--- config.mk ---
export PLATFORM = asap7
export DESIGN_NAME = seq_square_isqrt_flat
export DESIGN_NICKNAME = d
export VERILOG_FILES = /design/src/rtl/seq_square_isqrt_if.sv /design/src/rtl/seq_square_isqrt.sv /design/src/flat_wrapper.sv
export SDC_FILE = /design/constraint.sdc
export NUM_CORES = 1
export LEC_CHECK = 0
export BUFFER_PORTS_ARGS = -buffer_cell BUFx2_ASAP7_75t_R
export CAP_MARGIN = 10
export CORE_UTILIZATION = 30
export CORNER = TC
export CTS_BUF_LIST = BUFx8_ASAP7_75t_R
export DETAILED_ROUTE_END_ITERATION = 7
export GPL_ROUTABILITY_DRIVEN = 1
export GPL_TIMING_DRIVEN = 0
export SYNTH_ARGS = -nofsm -noshare
export SYNTH_HDL_FRONTEND = slang
export SYNTH_SLANG_ARGS = --single-unit
--- constraint.sdc ---
# times in ps, capacitances in fF
create_clock -name clk -period 1035 [get_ports clk]
set_clock_uncertainty 20 [all_clocks]
set_input_delay 207 -clock clk [delete_from_list [all_inputs] [get_ports clk]]
set_output_delay 207 -clock clk [all_outputs]
set_load 2 [all_outputs]
--- src/rtl/seq_square_isqrt_if.sv ---
// Handshake bundle for seq_square_isqrt.
//
// Valid/ready semantics (both channels): a transfer happens on a rising
// clock edge where valid and ready are both 1. The producer holds its
// payload stable while valid is high. Ready may be low at any time; the
// producer must not wait for ready before raising valid.
//
// Signals:
//   in_valid / in_ready : operand channel (source -> unit)
//   op                  : 0 = square, 1 = floor square root
//   in  [2W-1:0]        : operand (square mode uses in[W-1:0])
//   out_valid/out_ready : result channel (unit -> consumer)
//   out [2W-1:0]        : square, or {W'b0, root}
//   rem [W:0]           : sqrt remainder, 0 in square mode
//
// Modports:
//   slave  : the arithmetic unit
//   master : the environment (operand source + result consumer)
interface seq_square_isqrt_if #(
  parameter int W = 5
);
  logic           in_valid;
  logic           in_ready;
  logic           op;
  logic [2*W-1:0] in;
  logic           out_valid;
  logic           out_ready;
  logic [2*W-1:0] out;
  logic [W:0]     rem;

  modport slave (
    input  in_valid, op, in, out_ready,
    output in_ready, out_valid, out, rem
  );

  modport master (
    output in_valid, op, in, out_ready,
    input  in_ready, out_valid, out, rem
  );
endinterface

--- src/rtl/seq_square_isqrt.sv ---
// Multi-cycle square / floor-square-root unit.
//
// One iteration per clock: square mode is an MSB-first shift-add over the
// W operand bits, sqrt mode is a restoring root that consumes two operand
// bits per clock. Both take exactly W clocks after acceptance.
//
// Ports:
//   clk        : rising-edge clock
//   rst        : synchronous active-high reset
//   bus        : seq_square_isqrt_if.slave (operand/result handshakes)
//   dbg_state  : current FSM state (0 = IDLE, 1 = BUSY, 2 = DONE)
module seq_square_isqrt #(
  parameter  int W  = 5,
  localparam int CW = $clog2(W + 1)
) (
  input  logic                  clk,
  input  logic                  rst,
  seq_square_isqrt_if.slave     bus,
  output logic [1:0]            dbg_state
);

  localparam int RW = W + 1;

  typedef enum logic [1:0] {
    IDLE = 2'd0,
    BUSY = 2'd1,
    DONE = 2'd2
  } state_t;

  state_t state, state_n;

  // Latched operation and operand; the pins may change after acceptance.
  logic           op_q;
  logic [W-1:0]   a_q;     // square multiplicand
  logic [W-1:0]   m_q;     // square multiplier, shifted left to expose the next bit
  logic [2*W-1:0] opnd_q;  // sqrt operand, shifted left two bits per iteration
  logic [2*W-1:0] acc_q;
  logic [W+1:0]   r_q;
  logic [W-1:0]   root_q;
  logic [CW-1:0]  cnt_q;
  logic [2*W-1:0] out_q;
  logic [W:0]     rem_q;

  // Next-iteration values
  logic [2*W-1:0] acc_n;
  logic [W+1:0]   r_sh;
  logic [W+1:0]   t;
  logic [W+1:0]   r_n;
  logic [W-1:0]   root_n;
  logic           last;

  assign last = (cnt_q == CW'(1));

  // ---------------- FSM ----------------
  always_ff @(posedge clk) begin
    if (rst) state <= IDLE;
    else     state <= state_n;
  end

  always_comb begin
    state_n = state;
    case (state)
      IDLE:    if (bus.in_valid)  state_n = BUSY;
      BUSY:    if (last)          state_n = DONE;
      DONE:    if (bus.out_ready) state_n = IDLE;
      default: state_n = IDLE;
    endcase
  end

  // Handshake outputs decode straight from the state register, so a result
  // handoff and a new acceptance can never share an edge.
  assign bus.in_ready  = (state == IDLE);
  assign bus.out_valid = (state == DONE);
  assign bus.out       = out_q;
  assign bus.rem       = rem_q;
  assign dbg_state     = state;

  // ---------------- Iteration datapath ----------------
  always_comb begin
    acc_n = {acc_q[2*W-2:0], 1'b0} + (m_q[W-1] ? {{W{1'b0}}, a_q} : '0);

    // Before the shift r <= 2*root < 2^(k+1), so the shifted value always
    // fits in W+2 bits and the truncated top bits are zero.
    r_sh = (r_q << 2) | {{W{1'b0}}, opnd_q[2*W-1:2*W-2]};
    t    = {root_q, 2'b01};
    if (r_sh >= t) begin
      r_n    = r_sh - t;
      root_n = {root_q[W-2:0], 1'b1};
    end else begin
      r_n    = r_sh;
      root_n = {root_q[W-2:0], 1'b0};
    end
  end

  always_ff @(posedge clk) begin
    if (rst) begin
      op_q   <= 1'b0;
      a_q    <= '0;
      m_q    <= '0;
      opnd_q <= '0;
      acc_q  <= '0;
      r_q    <= '0;
      root_q <= '0;
      cnt_q  <= '0;
      out_q  <= '0;
      rem_q  <= '0;
    end else begin
      case (state)
        IDLE: begin
          if (bus.in_valid) begin
            op_q   <= bus.op;
            a_q    <= bus.in[W-1:0];
            m_q    <= bus.in[W-1:0];
            opnd_q <= bus.in;
            acc_q  <= '0;
            r_q    <= '0;
            root_q <= '0;
            cnt_q  <= CW'(W);
          end
        end
        BUSY: begin
          acc_q  <= acc_n;
          m_q    <= {m_q[W-2:0], 1'b0};
          opnd_q <= {opnd_q[2*W-3:0], 2'b00};
          r_q    <= r_n;
          root_q <= root_n;
          cnt_q  <= cnt_q - CW'(1);
          if (last) begin
            out_q <= op_q ? {{W{1'b0}}, root_n} : acc_n;
            // Final remainder is at most 2*root, so W+1 bits hold it.
            rem_q <= op_q ? RW'(r_n) : '0;
          end
        end
        default: ;
      endcase
    end
  end

endmodule

--- src/flat_wrapper.sv ---
// flat-port wrapper written by rule: the top's interface ports become plain ports
module seq_square_isqrt_flat 
#(
  parameter  int W  = 5,
  localparam int CW = $clog2(W + 1)
)
  (clk, rst, dbg_state, bus_in_valid, bus_op, bus_in, bus_out_ready, bus_in_ready, bus_out_valid, bus_out, bus_rem);
  seq_square_isqrt_if #(.W(W)) bus_i ();
  input  logic clk;
  input  logic rst;
  output logic [1:0] dbg_state;
  input wire logic [$bits(bus_i.in_valid)-1:0] bus_in_valid;
  input wire logic [$bits(bus_i.op)-1:0] bus_op;
  input wire logic [$bits(bus_i.in)-1:0] bus_in;
  input wire logic [$bits(bus_i.out_ready)-1:0] bus_out_ready;
  output wire logic [$bits(bus_i.in_ready)-1:0] bus_in_ready;
  output wire logic [$bits(bus_i.out_valid)-1:0] bus_out_valid;
  output wire logic [$bits(bus_i.out)-1:0] bus_out;
  output wire logic [$bits(bus_i.rem)-1:0] bus_rem;
  assign bus_i.in_valid = bus_in_valid;
  assign bus_i.op = bus_op;
  assign bus_i.in = bus_in;
  assign bus_i.out_ready = bus_out_ready;
  assign bus_in_ready = bus_i.in_ready;
  assign bus_out_valid = bus_i.out_valid;
  assign bus_out = bus_i.out;
  assign bus_rem = bus_i.rem;
  seq_square_isqrt #(.W(W)) u_core (.clk(clk), .rst(rst), .bus(bus_i), .dbg_state(dbg_state));
endmodule
==> results of run 1 <==
## stage by stage
step,util [%],hold WS (ps)
floorplan,-,30.6
global placement,34.1,31.8
detailed placement,34.1,32.4
CTS,35.6,32.6
global route,35.6,34.2
finish,35.6,32.3
## worst max path at each step
| stage | slack [ps] | endpoint | cells past startpoint | startpoint |
|---|---|---|---|---|
| after global routing | 575 | dbg_state[0] | 3 | u_core.dbg_state[0]$_SDFFE_PP0P_ |
| after global placement | 589 | u_core.acc_q[5]$_SDFFE_PP0P_ | 7 | bus_in_valid |
| after detailed placement | 589 | u_core.acc_q[8]$_SDFFE_PP0P_ | 7 | bus_in_valid |
| after floorplan | 631 | u_core.acc_q[7]$_SDFFE_PP0P_ | 6 | bus_in_valid |
| final | 583 | dbg_state[0] | 3 | u_core.dbg_state[0]$_SDFFE_PP0P_ |
| after CTS | 583 | dbg_state[0] | 3 | u_core.dbg_state[0]$_SDFFE_PP0P_ |
## area by class of cell
cell class	count	area (µm²)
fillers	671	91.7
multi-input cells	196	22.6
flip-flops and latches	60	17.5
well taps	88	2.57
repair buffers	34	2.48
clock buffers	11	1.92
inverters	41	1.90
plain buffers	19	1.55
clock inverters	4	0.204
## sequential cells by signal, indices dropped and copies added, names as in the netlist
name              flops
u_core.op_q           1
u_core.dbg_state      2
u_core.acc_q          9
u_core.opnd_q        10
u_core.cnt_q          3
u_core.m_q            4
u_core.r_q            5
u_core.bus.out       10
u_core.root_q         5
u_core.a_q            5
u_core.bus.rem        6
## critical path, cell delays in order (launching register included)
cell and delay, ps:
DFFHQNx1_ASAP7_75t_R 71, INVx1_ASAP7_75t_R 31, BUFx2_ASAP7_75t_R 40, BUFx2_ASAP7_75t_R 29
## where the power goes
| group | internal, mW | switching [mW] |
|---|---|---|
| Combinational | 0.0209 | 0.0226 |
| Sequential | 0.0759 | 0.00440 |
| Clock | 0.0366 | 0.0250 |
| Total | 0.133 | 0.0520 |
## layer usage
metal	vias up	wire length [µm]	GRT usage (%)	part of all wire, %
M4	19	73	2.49	8.4
M6	0	0	0	0
M5	0	17	1.56	2.0
M3	136	382	10.0	44
M1	1183	-	-	-
M7	-	0	0	0
M2	1614	393	13.7	45
## cells by family after synthesis
family                     share of synthesized area [%]
buffers and inverters                               7.90
adders and majority gates                           2.01
DFF                                                 40.2
AOI/OAI and AO/OA                                   27.7
and+or+nand+nor                                     16.7
xor gates and xnor gates                            5.52
## cell usage in the layout, fill, tap and decap left out, types with 8 or more instances in the layout
master                netlist  layout
BUFx8_ASAP7_75t_R           0      11
OA211x2_ASAP7_75t_R        19      19
AOI211x1_ASAP7_75t_R        9       9
NAND2x1_ASAP7_75t_R        21      21
AO21x1_ASAP7_75t_R         11      11
OR3x1_ASAP7_75t_R          12      12
AND2x2_ASAP7_75t_R         18      18
OA21x2_ASAP7_75t_R          8       8
INVx1_ASAP7_75t_R          35      37
BUFx2_ASAP7_75t_R          16      50
DFFHQNx1_ASAP7_75t_R       60      60
NOR2x1_ASAP7_75t_R         13      13
AND3x1_ASAP7_75t_R          8       8
XNOR2x2_ASAP7_75t_R        12      12
OAI22x1_ASAP7_75t_R        23      23
==> out/metrics.csv, run 1 <==
stage,metric,value,unit
sta,tightest_slew,76.4,ps
yosys,post_synth_instance_area,43.6,µm²
clock_tree,cts-resized-gates,0,
finish,finish.cell_count_without_fillers,453,
detailed_routing,drt_first_pass_iters,3,
power,cellLeakagePower,43.2,nW
finish,stdcell_area,50.7,µm²
die,floorplan.die_area,197,µm²
finish,number_of_nets_in_the_layout,379,
yosys,synth.largest_area_cell,DFFHQNx1_ASAP7_75t_R,
min_path,hold_path_end,u_core.bus.out[8]$_SDFFE_PP0P_,
placed_design,gp_congestion,0.537,
finish,syn_to_final_growth,16.5,%
yosys,yosysWarningCount,1,
worst_setup_path,critical_path_peak_fanout,10,
sta,achievable-frequency,2210,MHz
clock_tree,cts_tree,done,
worst_setup_path,worst-endpoint-arrival,225,ps
clock_tree,htreeDepth,3,
die,design.portCount,35,
sta,finalHoldViolCount,0,
sta,grt_setup_unrepaired,false,
detailed_routing,remaining_drc_errors,0,
placed_design,io_buffers,34,
worst_setup_path,critical_path.reg2reg.endpoint,u_core.bus.out[9]$_SDFFE_PP0P_,
sta,fraction_of_the_cycle_the_final_worst_path_needs,43.7,%
yosys,dominant_cell_by_count_in_the_synthesized_netlist,DFFHQNx1_ASAP7_75t_R,
power,vdd_drop_max,0.901,mV
run_status,outcome,completed,
clock_tree,clkTransAtPathRegs,14,ps
clock_tree,cts_inserted_buffers,9,
clock_tree,cts_root_buf,BUFx8_ASAP7_75t_R,
yosys,yosysSeqAreaShare,40.2,%
sta,final_worst_setup_slack,583,ps
detailed_routing,routed_via_density,6.52,
yosys,synthDominantCellAreaShare,40.2,%
yosys,netlist_top_cells_count,"DFFHQNx1_ASAP7_75t_R (60), INVx1_ASAP7_75t_R (35), OAI22x1_ASAP7_75t_R (23)",
flow_run,max_cap_violations,0,
min_path,min_path_type,reg2reg,
detailed_routing,post_drt_wl_per_cell,1.91,µm
worst_setup_path,cp-end-kind,primary output,
detailed_routing,total_wire_length_after_detailed_routing,866,µm
global_route,grtUsageTotal,5.66,%
power,pwr_density_cell,3650,mW/mm²
clock_tree,numClockSinks,60,
die,initial_core_util,30.6,%
clock_tree,cts_hold_repair.buffers,0,
die,dieHeight,14.1,µm
worst_setup_path,timing.reg2reg.worst_path_depth,9,
yosys,syn-instance-count,316,
finish,final_layout_size_suffix_gt1_share,40.3,%
worst_setup_path,rr_startpoint,u_core.m_q[4]$_SDFFE_PP0P_,
sta,fin_setup_tns,0,ps
global_route,grt_overflow,0,
worst_setup_path,rrSetupSlack,656,ps
clock_tree,post_cts.repair.setup_buffers,0,
clock_tree,clk-insertion-delay-late,53,ps
die,num_rows,44,
placed_design,post_dp_cell_area,48.6,µm²
finish,insertedDiodeCount,0,
worst_setup_path,worstSetupStartpointType,flop,
sta,finalMaxSlewViolations,0,
global_route,grt_first_pass_wirelength,1.39,mm
yosys,postSynth.topFlopCell,DFFHQNx1_ASAP7_75t_R,
detailed_routing,antenna_left,0,
yosys,syn_nets,334,
yosys,synth_area_leaders,"DFFHQNx1_ASAP7_75t_R (40%), OAI22x1_ASAP7_75t_R (7.7%), OA211x2_ASAP7_75t_R (5.1%), XNOR2x2_ASAP7_75t_R (4.4%), NAND2x1_ASAP7_75t_R (4.2%)",
sta,finalSetupViolations,0,
yosys,synthesis.area_per_instance,0.138,µm²
placed_design,place.detailed.instances,438,
yosys,synth_async_reset_ratio,0,%
placed_design,detailedPlacementHpwl,632,µm
clock_tree,max-clock-path-buffers,2,
worst_setup_path,cp_data_required_time,808,ps
global_route,vias_in_the_first_global_route,2757,
global_route,grt_max_degree,11,
power,total_power,185,µW
yosys,number_of_synthesized_register_bits,60,
detailed_routing,via_count,2952,
sta,slew_headroom,76.1,%
min_path,hp-start,u_core.bus.out[8]$_SDFFE_PP0P_,
sta,finalWorstPathRequiredPeriod,452,ps
placed_design,post-place-ws,589,ps
detailed_routing,iteration_0_drc_count_of_the_detailed_router,79,
die,core-area,142,µm²
min_path,timing.hold.worst_path_depth,1,
worst_setup_path,criticalPathCategory,reg2out,
die,die_w,14.1,µm
yosys,yosys.cell_types.count,32,
Power figures use the tool's default switching activity.
==> inputs of run 2 (changes only) <==
Clock period 1035 ps to 370 ps, I/O delays scaled along.
==> run 2 against run 1 <==
  * Die area did not move
  * Sequential power grew to 2.8 times the previous value
  * Clock-buffer cell count is the same
  * Non-clock buffer count is 5 higher
  * Clock power rose to 2.8 times the previous value
  * Final cell count rose by 1.1%
  * Worst setup slack got worse by 570 ps
  * Power increased to 2.8 times the previous value
  * Critical path type is now reg2reg
==> out/metrics.csv, run 2 (synthesis results as in run 1) <==
stage,metric,value,unit,change
worst_setup_path,worst-endpoint-arrival,377,ps,+152 ps
finish,insertedDiodeCount,0,,unchanged
detailed_routing,antenna_left,0,,unchanged
sta,finalHoldViolCount,0,,unchanged
worst_setup_path,critical_path_peak_fanout,7,,-3
sta,finalWorstPathRequiredPeriod,357,ps,
detailed_routing,drt_first_pass_iters,4,,+1
finish,mostFrequentLayoutCell,DFFHQNx1_ASAP7_75t_R,,
worst_setup_path,criticalPathCategory,reg2reg,,
clock_tree,cts_tree,done,,
die,num_rows,44,,unchanged
power,vdd_drop_max,2.52,mV,+180%
clock_tree,cts_root_buf,BUFx8_ASAP7_75t_R,,
sta,finalMaxSlewViolations,0,,unchanged
worst_setup_path,cp-end-kind,flop,,
global_route,grt_first_pass_wirelength,1.39,mm,-0.14%
sta,slew_headroom,75.9,%,-0.26 points
flow_run,max_cap_violations,0,,unchanged
global_route,grtUsageTotal,5.64,%,-0.014 points
die,die_w,14.1,µm,unchanged
sta,finalSetupViolations,0,,unchanged
finish,finalCoreUtilization,36.0,%,+0.36 points
clock_tree,clkTransAtPathRegs,14,ps,about the same
finish,final_layout_size_suffix_gt1_share,41.1,%,+0.81 points
worst_setup_path,critical_path_buf_inv_count,2,,-1
sta,fraction_of_the_cycle_the_final_worst_path_needs,96.6,%,
detailed_routing,routed_via_density,6.48,,-0.59%
placed_design,post_dp_cell_area,48.6,µm²,unchanged
die,initial_core_util,30.6,%,unchanged
worst_setup_path,worstSetupStartpointType,flop,,
run_status,outcome,completed,,
detailed_routing,post_drt_wl_per_cell,1.89,µm,-1.2%
finish,stdcell_area,51.2,µm²,+1.0%
clock_tree,clk-insertion-delay-late,52,ps,about the same
worst_setup_path,cp_cell_instances,BUFx6f -> OR3x1 -> FAx1 -> INVx1 -> OA21x2 -> OR3x1 -> AO21x1 -> XOR2x2 -> AO32x1,,
global_route,grt_max_degree,11,,unchanged
finish,syn_to_final_growth,17.6,%,
worst_setup_path,critical-path-top-delay-family,compound AO/OA/AOI/OAI gates,,
detailed_routing,remaining_drc_errors,0,,unchanged
min_path,min_path_type,in2reg,,
placed_design,detailedPlacementHpwl,632,µm,unchanged
clock_tree,cts_hold_repair.buffers,0,,unchanged
die,dieHeight,14.1,µm,unchanged
clock_tree,max-clock-path-buffers,2,,unchanged
placed_design,io_buffers,34,,unchanged
die,design.portCount,35,,unchanged
detailed_routing,iteration_0_drc_count_of_the_detailed_router,70,,-11%
worst_setup_path,cp_slowest_cell,DFFHQNx1_ASAP7_75t_R,,
clock_tree,htreeDepth,3,,unchanged
global_route,vias_in_the_first_global_route,2762,,+0.18%
global_route,grt_overflow,0,,unchanged
power,pwr_density_cell,10200,mW/mm²,+180%
finish,number_of_nets_in_the_layout,384,,+1.3%
detailed_routing,m4_length,67,µm,-8.2%
die,floorplan.die_area,197,µm²,unchanged
detailed_routing,via_count,2967,,+0.51%
detailed_routing,detail_route.wirelength.m2,397,µm,+1.0%
worst_setup_path,cp_common_cell,OR3x1_ASAP7_75t_R,,
sta,achievable-frequency,2800,MHz,
sta,tightest_slew,77.2,ps,+0.835 ps
placed_design,gp_congestion,0.537,,unchanged
finish,fillerInstances,672,,+0.15%
worst_setup_path,cp_data_required_time,390,ps,-418 ps
detailed_routing,total_wire_length_after_detailed_routing,865,µm,-0.12%
clock_tree,cts_inserted_buffers,9,,unchanged
detailed_routing,wl_m3,382,µm,unchanged
die,core-area,142,µm²,unchanged
clock_tree,numClockSinks,60,,unchanged
finish,layout_common_cells,"DFFHQNx1_ASAP7_75t_R (60), BUFx2_ASAP7_75t_R (49), INVx1_ASAP7_75t_R (37)",,
power,cellLeakagePower,44.2,nW,+2.4%
worst_setup_path,cpPeakStageDelay,57,ps,-14 ps
[run 2: cell types whose count changed in the layout (fill, tap and decap cells not counted), sizes merged]
cell	previous run	this run
BUF	64	69
[run 2: layer usage]
layer | part of all wire, % | track usage [%] | vias to the layer above
M3 | 44 | 9.97 | 129
M2 | 46 | 13.7 | 1626
M7 | 0 | 0 | -
M5 | 2.0 | 1.56 | 0
M1 | - | - | 1193
M4 | 7.7 | 2.53 | 19
M6 | 0 | 0 | 0
[run 2: layout make-up]
class	count	area [µm²]	area share, %
Multi-Input combinational cell	196	22.6	44.2
Inverter	41	1.90	3.70
Buffer	19	1.62	3.16
Clock inverter	4	0.204	0.398
Timing Repair Buffer	39	2.92	5.69
Sequential cell	60	17.5	34.1
Clock buffer	11	1.92	3.76
Tap cell	88	2.57	5.01
[run 2: final timing paths]
| kind | start | to | slack, ps | cells after the start |
|---|---|---|---|---|
| max reg2reg | u_core.m_q[4]$_SDFFE_PP0P_ | u_core.bus.out[9]$_SDFFE_PP0P_ | 13 | 9 |
| max | u_core.m_q[4]$_SDFFE_PP0P_ | u_core.bus.out[9]$_SDFFE_PP0P_ | 13 | 9 |
| min reg2reg | u_core.bus.out[8]$_SDFFE_PP0P_ | u_core.bus.out[8]$_SDFFE_PP0P_ | 32 | 1 |
| min | bus_out_ready | u_core.dbg_state[1]$_SDFFE_PP0P_ | 28 | 3 |
[run 2: through the flow]
step	setup WS, ps	std cells	total power, mW	hold WS [ps]	setup TNS (ps)
3_3_place_gp	-9.73	438	0.351	31.8	-9.73
6_report	12.6	458	0.520	27.9	0
4_1_cts	0.866	455	0.521	27.3	0
2_1_floorplan	9.21	316	0.333	30.6	0
5_1_grt	-0.660	458	0.537	24.9	-0.660
3_5_place_dp	-12.1	438	0.352	32.4	-12.1
[run 2: what timing repair did]
item	4_1_cts	5_1_grt
endpoints found under the setup margin	1	9
resized for setup	1	1
pin swaps	2	2
setup buffers	2	3
[run 2: worst reg2reg max path, stage by stage, from the launching register on]
cell and delay (ps):
DFFHQNx1_ASAP7_75t_R 57, BUFx6f_ASAP7_75t_R 26, OR3x1_ASAP7_75t_R 35, FAx1_ASAP7_75t_R 30, INVx1_ASAP7_75t_R 22, OA21x2_ASAP7_75t_R 28
OR3x1_ASAP7_75t_R 40, AO21x1_ASAP7_75t_R 30, XOR2x2_ASAP7_75t_R 33, AO32x1_ASAP7_75t_R 24
[run 2: where the power goes]
| group | total [mW] | internal, mW | switching (mW) |
|---|---|---|---|
| sequential | 0.225 | 0.212 | 0.0124 |
| combinational | 0.123 | 0.0598 | 0.0635 |
| clock | 0.172 | 0.102 | 0.0700 |
| total | 0.520 | 0.374 | 0.146 |
